### config.mk
export PLATFORM = asap7
export DESIGN_NAME = xillybus_user_responder
export DESIGN_NICKNAME = d
export VERILOG_FILES = /design/src/rtl/xillybus_user_pkg.sv /design/src/rtl/xillybus_user_fifo.sv /design/src/rtl/xillybus_user_responder.sv
export SDC_FILE = /design/constraint.sdc
export NUM_CORES = 2
export LEC_CHECK = 0
export ABC_AREA = 1
export BUFFER_PORTS_ARGS = -buffer_cell BUFx2_ASAP7_75t_R
export CAP_MARGIN = 20
export CORE_MARGIN = 1.2
export CORE_UTILIZATION = 58
export CORNER = WC
export DETAILED_ROUTE_END_ITERATION = 12
export PLACE_DENSITY_LB_ADDON = 0.3
export SLEW_MARGIN = 20
export SYNTH_ARGS = -nofsm -noshare
export SYNTH_HDL_FRONTEND = slang
export SYNTH_SLANG_ARGS = --single-unit
### constraint.sdc
# times in ps, capacitances in fF
create_clock -name bus_clk_w -period 609 [get_ports bus_clk_w]
set_clock_uncertainty 10 [all_clocks]
set_input_delay 30.45 -clock bus_clk_w [delete_from_list [all_inputs] [get_ports bus_clk_w]]
set_output_delay 30.45 -clock bus_clk_w [all_outputs]
set_load 1 [all_outputs]
### src/rtl/xillybus_user_pkg.sv
// Shared widths and status-LED bit positions for the Xillybus user-side responder.
package xillybus_user_pkg;

  localparam int DW      = 32;
  localparam int FIFO_AW = 4;
  localparam int MEM_AW  = 5;

  localparam int LED_FIFO_NONEMPTY = 0;
  localparam int LED_OVERFLOW      = 1;
  localparam int LED_W_OPEN        = 2;
  localparam int LED_R_OPEN        = 3;

  // Falling edges of the two loopback file opens, plus the flush they imply.
  typedef struct packed {
    logic w_fall;
    logic r_fall;
    logic flush;
  } open_evt_t;

  function automatic open_evt_t open_events(input logic w_prev, input logic w_now,
                                            input logic r_prev, input logic r_now);
    open_evt_t e;
    e.w_fall = w_prev & ~w_now;
    e.r_fall = r_prev & ~r_now;
    e.flush  = ~w_now & ~r_now & (e.w_fall | e.r_fall);
    return e;
  endfunction

endpackage

### src/rtl/xillybus_user_fifo.sv
// Synchronous standard-mode loopback FIFO: registered read data one cycle after rd_en,
// full/empty decoded from the occupancy count, sticky overflow, synchronous flush.
module xillybus_user_fifo
  import xillybus_user_pkg::*;
#(
  parameter int W  = DW,
  parameter int AW = FIFO_AW
) (
  input  logic         clk,
  input  logic         rst_n,
  input  logic         flush,
  input  logic         wr_en,
  input  logic [W-1:0] wr_dat,
  input  logic         rd_en,
  output logic [W-1:0] rd_dat,
  output logic         full,
  output logic         empty,
  output logic         overflow,
  output logic         wr_ok
);

  localparam int DEPTH = 1 << AW;
  localparam logic [AW:0] FULL_CNT = {1'b1, {AW{1'b0}}};

  logic [W-1:0]  store [DEPTH];
  logic [AW-1:0] wr_ptr;
  logic [AW-1:0] rd_ptr;
  logic [AW:0]   count;
  logic          rd_ok;

  assign full  = (count == FULL_CNT);
  assign empty = (count == '0);

  // A read frees a slot in the same cycle, so a write into a full FIFO is legal alongside it.
  assign rd_ok = rd_en & ~flush & ~empty;
  assign wr_ok = wr_en & ~flush & (~full | rd_ok);

  always_ff @(posedge clk) begin
    if (wr_ok) store[wr_ptr] <= wr_dat;
  end

  always_ff @(posedge clk or negedge rst_n) begin
    if (!rst_n) begin
      wr_ptr   <= '0;
      rd_ptr   <= '0;
      count    <= '0;
      overflow <= 1'b0;
      rd_dat   <= '0;
    end else if (flush) begin
      wr_ptr   <= '0;
      rd_ptr   <= '0;
      count    <= '0;
      overflow <= 1'b0;
    end else begin
      if (wr_ok) wr_ptr <= wr_ptr + 1'b1;
      if (rd_ok) begin
        rd_ptr <= rd_ptr + 1'b1;
        rd_dat <= store[rd_ptr];
      end
      case ({wr_ok, rd_ok})
        2'b10:   count <= count + 1'b1;
        2'b01:   count <= count - 1'b1;
        default: count <= count;
      endcase
      if (wr_en && !wr_ok) overflow <= 1'b1;
    end
  end

endmodule

### src/rtl/xillybus_user_responder.sv
// User-side Xillybus endpoint: write_32 -> loopback FIFO -> read_32 with EOF/flush on file
// close, plus a seekable 32x32 register bank behind mem_32.
module xillybus_user_responder
  import xillybus_user_pkg::*;
#(
  parameter int DW_P      = DW,
  parameter int FIFO_AW_P = FIFO_AW,
  parameter int MEM_AW_P  = MEM_AW
) (
  input  logic                bus_clk_w,
  input  logic                trn_reset_n_w,
  input  logic                user_w_write_32_wren_w,
  input  logic [DW_P-1:0]     user_w_write_32_data_w,
  input  logic                user_w_write_32_open_w,
  output logic                user_w_write_32_full_w,
  input  logic                user_r_read_32_rden_w,
  input  logic                user_r_read_32_open_w,
  output logic [DW_P-1:0]     user_r_read_32_data_w,
  output logic                user_r_read_32_empty_w,
  output logic                user_r_read_32_eof_w,
  input  logic [MEM_AW_P-1:0] user_mem_32_addr_w,
  input  logic                user_mem_32_addr_update_w,
  input  logic                user_w_mem_32_wren_w,
  input  logic [DW_P-1:0]     user_w_mem_32_data_w,
  input  logic                user_w_mem_32_open_w,
  output logic                user_w_mem_32_full_w,
  input  logic                user_r_mem_32_rden_w,
  input  logic                user_r_mem_32_open_w,
  output logic [DW_P-1:0]     user_r_mem_32_data_w,
  output logic                user_r_mem_32_empty_w,
  output logic                user_r_mem_32_eof_w,
  output logic [3:0]          status_led_w
);

  localparam int MEM_DEPTH = 1 << MEM_AW_P;

  logic      w_open_q;
  logic      r_open_q;
  open_evt_t evt;
  logic      written;
  logic      eof_pending;
  logic      fifo_overflow;
  logic      fifo_wr_ok;

  assign evt = open_events(w_open_q, user_w_write_32_open_w,
                           r_open_q, user_r_read_32_open_w);

  xillybus_user_fifo #(
    .W  (DW_P),
    .AW (FIFO_AW_P)
  ) u_fifo (
    .clk      (bus_clk_w),
    .rst_n    (trn_reset_n_w),
    .flush    (evt.flush),
    .wr_en    (user_w_write_32_wren_w),
    .wr_dat   (user_w_write_32_data_w),
    .rd_en    (user_r_read_32_rden_w),
    .rd_dat   (user_r_read_32_data_w),
    .full     (user_w_write_32_full_w),
    .empty    (user_r_read_32_empty_w),
    .overflow (fifo_overflow),
    .wr_ok    (fifo_wr_ok)
  );

  // EOF is only meaningful if the writer actually produced data since the last flush.
  always_ff @(posedge bus_clk_w or negedge trn_reset_n_w) begin
    if (!trn_reset_n_w) begin
      w_open_q    <= 1'b0;
      r_open_q    <= 1'b0;
      written     <= 1'b0;
      eof_pending <= 1'b0;
    end else begin
      w_open_q <= user_w_write_32_open_w;
      r_open_q <= user_r_read_32_open_w;
      if (evt.flush)       written <= 1'b0;
      else if (fifo_wr_ok) written <= 1'b1;
      if (evt.r_fall)                eof_pending <= 1'b0;
      else if (evt.w_fall && written) eof_pending <= 1'b1;
    end
  end

  assign user_r_read_32_eof_w = eof_pending & user_r_read_32_empty_w;

  assign status_led_w[LED_R_OPEN]        = user_r_read_32_open_w;
  assign status_led_w[LED_W_OPEN]        = user_w_write_32_open_w;
  assign status_led_w[LED_OVERFLOW]      = fifo_overflow;
  assign status_led_w[LED_FIFO_NONEMPTY] = ~user_r_read_32_empty_w;

  logic [DW_P-1:0]     bank [MEM_DEPTH];
  logic [MEM_AW_P-1:0] mem_ptr;
  logic [MEM_AW_P-1:0] mem_addr;
  logic                mem_access;

  // A seek in the same cycle as an access redirects that access to the new address.
  assign mem_addr   = user_mem_32_addr_update_w ? user_mem_32_addr_w : mem_ptr;
  assign mem_access = user_w_mem_32_wren_w | user_r_mem_32_rden_w;

  always_ff @(posedge bus_clk_w or negedge trn_reset_n_w) begin
    if (!trn_reset_n_w) begin
      mem_ptr              <= '0;
      user_r_mem_32_data_w <= '0;
      for (int i = 0; i < MEM_DEPTH; i++) bank[i] <= '0;
    end else begin
      if (user_w_mem_32_wren_w) bank[mem_addr] <= user_w_mem_32_data_w;
      if (user_r_mem_32_rden_w) user_r_mem_32_data_w <= bank[mem_addr];
      if (mem_access)                     mem_ptr <= mem_addr + 1'b1;
      else if (user_mem_32_addr_update_w) mem_ptr <= user_mem_32_addr_w;
    end
  end

  assign user_w_mem_32_full_w  = 1'b0;
  assign user_r_mem_32_empty_w = 1'b0;
  assign user_r_mem_32_eof_w   = 1'b0;

  // The mem stream's open flags carry no function here; the bank persists across opens.
  logic unused_mem_opens;
  assign unused_mem_opens = &{1'b0, user_w_mem_32_open_w, user_r_mem_32_open_w};

endmodule

Word-level counts from Yosys, hierarchy flattened
Memories as Yosys holds them, arrays and structs flattened. A register that Yosys moved wholly into a read port is not among the register bits.
Cells that the tools add are included.
{"block": "word_totals", "register_bits": 1079, "ram_bits": 512, "in_bits": 80, "output_inout_bits": 74, "word_cells": 105, "memories": 1}
{"block": "classes", "n_addsub": 5, "magnitude_cmp": 2, "eq_ne": 3, "muxes": 22, "bitwise": 18, "n_reduce_logical": 12}
{"name": "u_fifo.store", "depth": 16, "word_bits": 32, "rd": 1, "rd_clocked_by_memory_dff": 1, "write_ports": 1, "line_no": "xillybus_user_fifo.sv:25", "rtl": "logic [W-1:0] store [DEPTH];"}
{"cell": "bitwise mux 1024 bit", "n": 1}
{"cell": "binary-select mux 32 bit (select 5 bit)", "n": 1}
{"cell": "demux 32 bit (select 5 bit)", "n": 1}
{"cell": "two-way mux 32 bit", "n": 3}
{"cell": "two-way mux 4 bit", "n": 4}
{"cell": "two-way mux 5 bit", "n": 3}
{"cell": "adder 5 x 1 -> 5 bit (second input constant)", "n": 2}
{"cell": "one-hot mux 5 bit (2 select lines)", "n": 1}
{"cell": "AND 1 bit", "n": 9}
{"cell": "adder 4 x 1 -> 4 bit (second input constant)", "n": 2}
{"cell": "two-way mux 1 bit", "n": 8}
{"cell": "nonzero test 2 bit", "n": 4}
{"cell": ">= comparator 6 bit (second input constant)", "n": 1}
{"cell": "< comparator 6 x 1 -> 1 bit (second input constant)", "n": 1}
{"cell": "NOT 5 -> 6 bit", "n": 1}
{"cell": "== test 5 bit (second input constant)", "n": 1}
{"cell": "zero test 5 bit", "n": 1}
{"cell": "NOT 1 bit", "n": 5}
{"cell": "subtractor 5 x 1 -> 5 bit (second input constant)", "n": 1}
{"cell": "logical AND 1 bit", "n": 3}
{"cell": "bitwise OR 1 bit", "n": 3}
{"cell": "nonzero test 3 bit", "n": 1}
{"cell": "== test 2 x 1 -> 1 bit (second input constant)", "n": 1}
{"cell": "== test 2 bit (second input constant)", "n": 1}
{"cell": "2 further kinds", "n": 3}

Longest topological paths before layout
{"block": "logic_depth", "ltp_word": 13, "mapped_depth": 13, "depth_no_buf": 10}

By module
Synthesis repeated with hierarchy kept, for this count alone.
{"block": "unflattened", "hier_cells": 9442, "area_unflattened_um2": 1313.119}
{"module": "xillybus_user_responder", "instances": 1, "cells_each": 6576, "area_each_um2": 897.355, "seq_area_each_um2": 403.720}
{"module": "xillybus_user_fifo", "instances": 1, "cells_each": 2866, "area_each_um2": 415.763, "seq_area_each_um2": 166.737}

Least setup slack after synthesis
OpenSTA, ideal clock, no wires.
{"block": "synth_path", "kind": "register to register", "from": "register u_fifo.count[2]", "to": "register u_fifo.count[3]", "t_arrival_ps": 506.4, "slack_ps": 52.1, "stages_incl_launch_ff": 11, "path_buffers": 1, "synth_period_minus_slack_ps": 556.9, "cell_sequence": "DFFASRHQNx1 > NAND2x1 > NOR3x1 > NOR2x1 > BUFx2 > NAND3x1 > OAI21x1 > FAx1 > XOR2x2 > XOR2x2 > OAI22x1"}
{"block": "synth_via", "elab_chain_len": 8, "word_cells_on_any_way": 14, "classes_between": "add/sub (2); eq/ne (3); mux (2); bitwise (5); reduce/logical (2)"}
{"element": "start: declaration", "line_no": "xillybus_user_fifo.sv:28", "rtl": "logic [AW:0] count;"}
{"element": "start signal: assignment", "line_no": "xillybus_user_fifo.sv:61", "rtl": "2'b10: count <= count + 1'b1;"}
{"element": "start signal: assignment", "line_no": "xillybus_user_fifo.sv:62", "rtl": "2'b01: count <= count - 1'b1;"}
{"element": "start signal: assignment", "line_no": "xillybus_user_fifo.sv:63", "rtl": "default: count <= count;"}
{"element": "zero test 5 bit (*)", "line_no": "xillybus_user_fifo.sv:32", "rtl": "assign empty = (count == '0);"}
{"element": "via user_r_read_32_empty_w", "line_no": "xillybus_user_responder.sv:19", "rtl": "output logic user_r_read_32_empty_w,"}
{"element": "NOT 1 bit (*)", "line_no": "xillybus_user_fifo.sv:35", "rtl": "assign rd_ok = rd_en & ~flush & ~empty;"}
{"element": "AND 1 bit (*)", "line_no": "xillybus_user_fifo.sv:35"}
{"element": "bitwise OR 1 bit", "line_no": "xillybus_user_fifo.sv:36", "rtl": "assign wr_ok = wr_en & ~flush & (~full | rd_ok);"}
{"element": "AND 1 bit", "line_no": "xillybus_user_fifo.sv:36"}
{"element": "== test 2 x 1 -> 1 bit / == test 2 bit (equally long branches)", "line_no": "xillybus_user_fifo.sv:60", "rtl": "case ({wr_ok, rd_ok})"}
{"element": "one-hot mux 5 bit (2 select lines)", "line_no": "xillybus_user_fifo.sv:60"}
{"element": "two-way mux 5 bit", "line_no": "xillybus_user_fifo.sv:49", "rtl": "end else if (flush) begin"}
Mark *: on every way through the listed nets, which the timed path passes. The rest lies on a longest branch.
A chain may end at the register's enable or synchronous reset.

Final worst setup path
{"block": "layout_path", "from": "register mem_ptr[0]", "to": "register user_r_mem_32_data_w[14]"}
{"block": "layout_via", "elab_chain_len": 5}
{"element": "start: declaration", "line_no": "xillybus_user_responder.sv:90", "rtl": "logic [MEM_AW_P-1:0] mem_ptr;"}
{"element": "start signal: assignment", "line_no": "xillybus_user_responder.sv:106", "rtl": "if (mem_access) mem_ptr <= mem_addr + 1'b1;"}
{"element": "start signal: assignment", "line_no": "xillybus_user_responder.sv:107", "rtl": "else if (user_mem_32_addr_update_w) mem_ptr <= user_mem_32_addr_w;"}
{"element": "two-way mux 5 bit"}
{"element": "NOT 5 -> 6 bit (implied by the code)", "line_no": "xillybus_user_responder.sv:105", "rtl": "if (user_r_mem_32_rden_w) user_r_mem_32_data_w <= bank[mem_addr];"}
{"element": "binary-select mux 32 bit (select 5 bit)", "line_no": "xillybus_user_responder.sv:105"}
{"element": "two-way mux 32 bit (implied by the code) (2 in a row)", "line_no": "xillybus_user_responder.sv:105"}
{"element": "end signal: assignment", "line_no": "xillybus_user_responder.sv:105"}
{"element": "end: declaration", "line_no": "xillybus_user_responder.sv:29", "rtl": "output logic [DW_P-1:0] user_r_mem_32_data_w,"}
Every way passes these cells. The select of a mux whose other input is x is not followed.

==> results.cfg <==
[drt]
dr_wl_m3_um = 13770
vias_per_cell = 7.716
routed.top_layer = M5
drc = 0
post_drt_wl_per_cell_um = 2.542
wl_m4_um = 3673
drt_pass1_iterations = 4
via_count = 81220
drt_wl_total_um = 26760
ant_nets = 0
wl_m2_um = 8817
drt_iter0_drc = 1858

[power]
cellPowerDensity_nw_per_um2 = 9031
power_mw = 12.02
p_leak_nw = 12770
max-vdd-ir-drop_mv = 4.385

[global_route]
grt_usage_pct = 13.66
grt_pass1_wl_um = 40910
grt_pass1_vias = 72560
grt_start_max_net_pins = 87
grt-ovfl-total = 0

[placement]
dp_cells = 10110
placed_area_um2 = 1260
globalplace.congestion = 0.5772
dp.final_hpwl_um = 16660
io_buffers = 148

[synth]
yosys_register_bits = 1623
synth_cell_types = 37
synth.cell_area_um2 = 1215
synth_area_leaders = DFFASRHQNx1, DFFHQNx1, NOR2x1
yosysTopAreaCell = DFFASRHQNx1
synth_top_area_share_pct = 34.65
syn_avg_cell_area_um2 = 0.1371
seq_area_frac_synth_pct = 46.94
yosys_warnings = 1
synth_cells = 8867

[sta]
tightest_slew_ps = 243.5
max_freq_mhz = 1675
hold_viol = 0
max-slew-margin-rel_pct = 23.90
drv_slew = 0
fin_crit_ps = 597.0
grt_setup_unrepaired = true
min_period_over_period_pct = 98.02
setup_violations = 0

[worst_setup_path]
crit_path_max_incr_delay_ps = 85
cp.required_ps = 704
crit_slowest_cell = DFFASRHQNx1
rr_startpoint = mem_ptr[0]
reg2regPathDepth = 11
crit_path_max_fanout = 64
r2r-end = user_r_mem_32_data_w[14]
end_kind = flop
regToRegSetupSlack_ps = 12
crit_chain = INVx1 -> NOR2x1 -> NOR2x2 -> BUFx6f -> BUFx8 -> AND2x2 -> OA21x2 -> OAI21x1 -> NAND2x1 -> NOR3x1 -> AOI21x1
path_class = reg2reg
start_kind = flop
cp.arrival_ps = 692

[clocking]
clk_path_buf_depth = 3
path_clk_slew_ps = 22
cts_buffers = 90
tritoncts = done
cts_root_buf = BUFx16f
cts.htree.levels = 3
clk_latency_ps = 147
clock_sinks = 1623

[floorplan]
rows = 168
die_y_um = 48.18
die_area_um2 = 2321
initial_utilization_pct = 58.65
coreArea_um2 = 2072
pin_count = 154
die_w_um = 48.18

[cells_and_area]
layout-drive-gt1-share_pct = 18.01
syn2layout_area_growth_pct = 9.514
final_util_pct = 64.23
antennaDiodeCount = 0
finalNonFillerCells = 10530
seqCellArea_um2 = 570.5
multi_input_area_um2 = 547.9
design_area_um2 = 1331
fillers = 10210
nNetsFinal = 10110

[run_status]
status = complete, no violations

[hold_path]
min_path_cells = 3
hold_path.class = in2reg
holdCritStartpoint = user_w_mem_32_data_w[6]
holdPathEnd = bank[550]

[job]
max-cap-violations = 0
state kept, by name (all words and copies together), names as in the netlist:
register / flops
bank: 1024
u_fifo.store: 512
u_fifo.rd_dat: 32
user_r_mem_32_data_w: 32
mem_ptr: 5
u_fifo.count: 5
u_fifo.rd_ptr: 4
u_fifo.wr_ptr: 4
eof_pending: 1
r_open_q: 1
u_fifo.overflow: 1
w_open_q: 1
written: 1
per-stage QoR:
step | setup WS [ps] | setup TNS, ps | hold slack, ps
2_1_floorplan | 52.07 | 0 | -7.798
3_3_place_gp | 26.53 | 0 | 31.50
3_5_place_dp | 23.35 | 0 | 31.74
4_1_cts | 18.34 | 0 | 0.003178
5_1_grt | -3.954 | -34.92 | 5.792
6_report | 12.04 | 0 | 15.44
layout by cell type, fill, tap and decap left out, types with 17 or more instances in the layout:
cell / instances
NOR2x1: 1626
AO21x1: 1346
DFFASRHQNx1: 1111
TIEHIx1: 1111
INVx1: 815
NAND2x1: 589
OAI21x1: 562
DFFHQNx1: 512
BUFx2: 503
OA21x2: 470
AND2x2: 335
AOI21x1: 202
AOI22x1: 188
BUFx6f: 93
BUFx24: 87
OR3x1: 82
BUFx3: 55
BUFx5: 52
NOR2x2: 51
AND3x1: 36
AO32x1: 32
NOR3x1: 30
NAND2x2: 29
AOI211x1: 29
INVx3: 20
BUFx10: 17
per-layer routing:
layer	vias up	global-route usage, %
M1	29620	-
M2	45350	32.90
M3	5882	29.41
M4	371	2.557
M5	0	1.705
M6	0	0
M7	-	0
worst max-delay path by stage:
stage,from,end,cells after the start
3_5_place_dp,user_mem_32_addr_update_w,user_r_mem_32_data_w[5],12
2_1_floorplan,u_fifo.count[2],u_fifo.count[3],10
3_3_place_gp,user_mem_32_addr_update_w,user_r_mem_32_data_w[23],13
4_1_cts,u_fifo.count[2],u_fifo.store[14][3],12
6_report,mem_ptr[0],user_r_mem_32_data_w[14],11
5_1_grt,u_fifo.count[2],u_fifo.store[9][16],12
Yosys cell counts (all sizes together):
master	count
INV	833
FA	1
BUF	749
TIEHI	1
AOI21	202
TIELO	1
AOI211	29
OR2	1
DFFASRHQN	1111
NOR2	1677
NOR3	30
XOR2	10
DFFHQN	512
OA21	470
NAND3	8
AND2	335
AND3	37
OAI22	3
AO21	1361
OAI21	562
AOI22	188
AO32	32
NAND2	618
OR3	82
OA211	14
timing repair:
action / CTS / global route
hold endpoints to repair: 1731 / 0
hold buffers: 246 / 0
setup buffers: 0 / 3
endpoints found under the setup margin: 0 / 42
worst max-delay path: cells and delay by family (launching register included):
| family | cells | cell delay, ps |
|---|---|---|
| buffers and inverters | 3 | 142 |
| AND/OR/NAND/NOR | 5 | 209 |
| AO/OA/AOI/OAI | 3 | 75 |
| flip-flops | 1 | 85 |
power breakdown:
part / internal, mW / leakage (nW) / switching (mW)
Clock: 1.37 / 1100 / 0.901
Sequential: 4.48 / 4520 / 0.900
Combinational: 2.31 / 7160 / 2.05
cells by family (layout without fill, tap and decap cells):
kind of cell | after synthesis | after routing | synth area share (%)
other | 2 | 1114 | 0.007198
buffers and inverters | 1582 | 1708 | 7.973
and+or+nand+nor | 2788 | 2788 | 20.69
DFF | 1623 | 1623 | 46.94
AOI/OAI and AO/OA | 2861 | 2861 | 24.24
adders and majority gates | 1 | 1 | 0.01679
xor gates and xnor gates | 10 | 10 | 0.1320
final cells by class:
type / count / share of cell area [%]
timing repair buffer: 708 / 4.756
inverter: 833 / 2.776
clock buffer: 132 / 3.489
clock inverter: 35 / 0.3702
multi-input combinational: 5660 / 41.17
tie: 1114 / 3.661
tap: 421 / 0.9223
sequential: 1623 / 42.86
(Power assumes the default switching activity.)
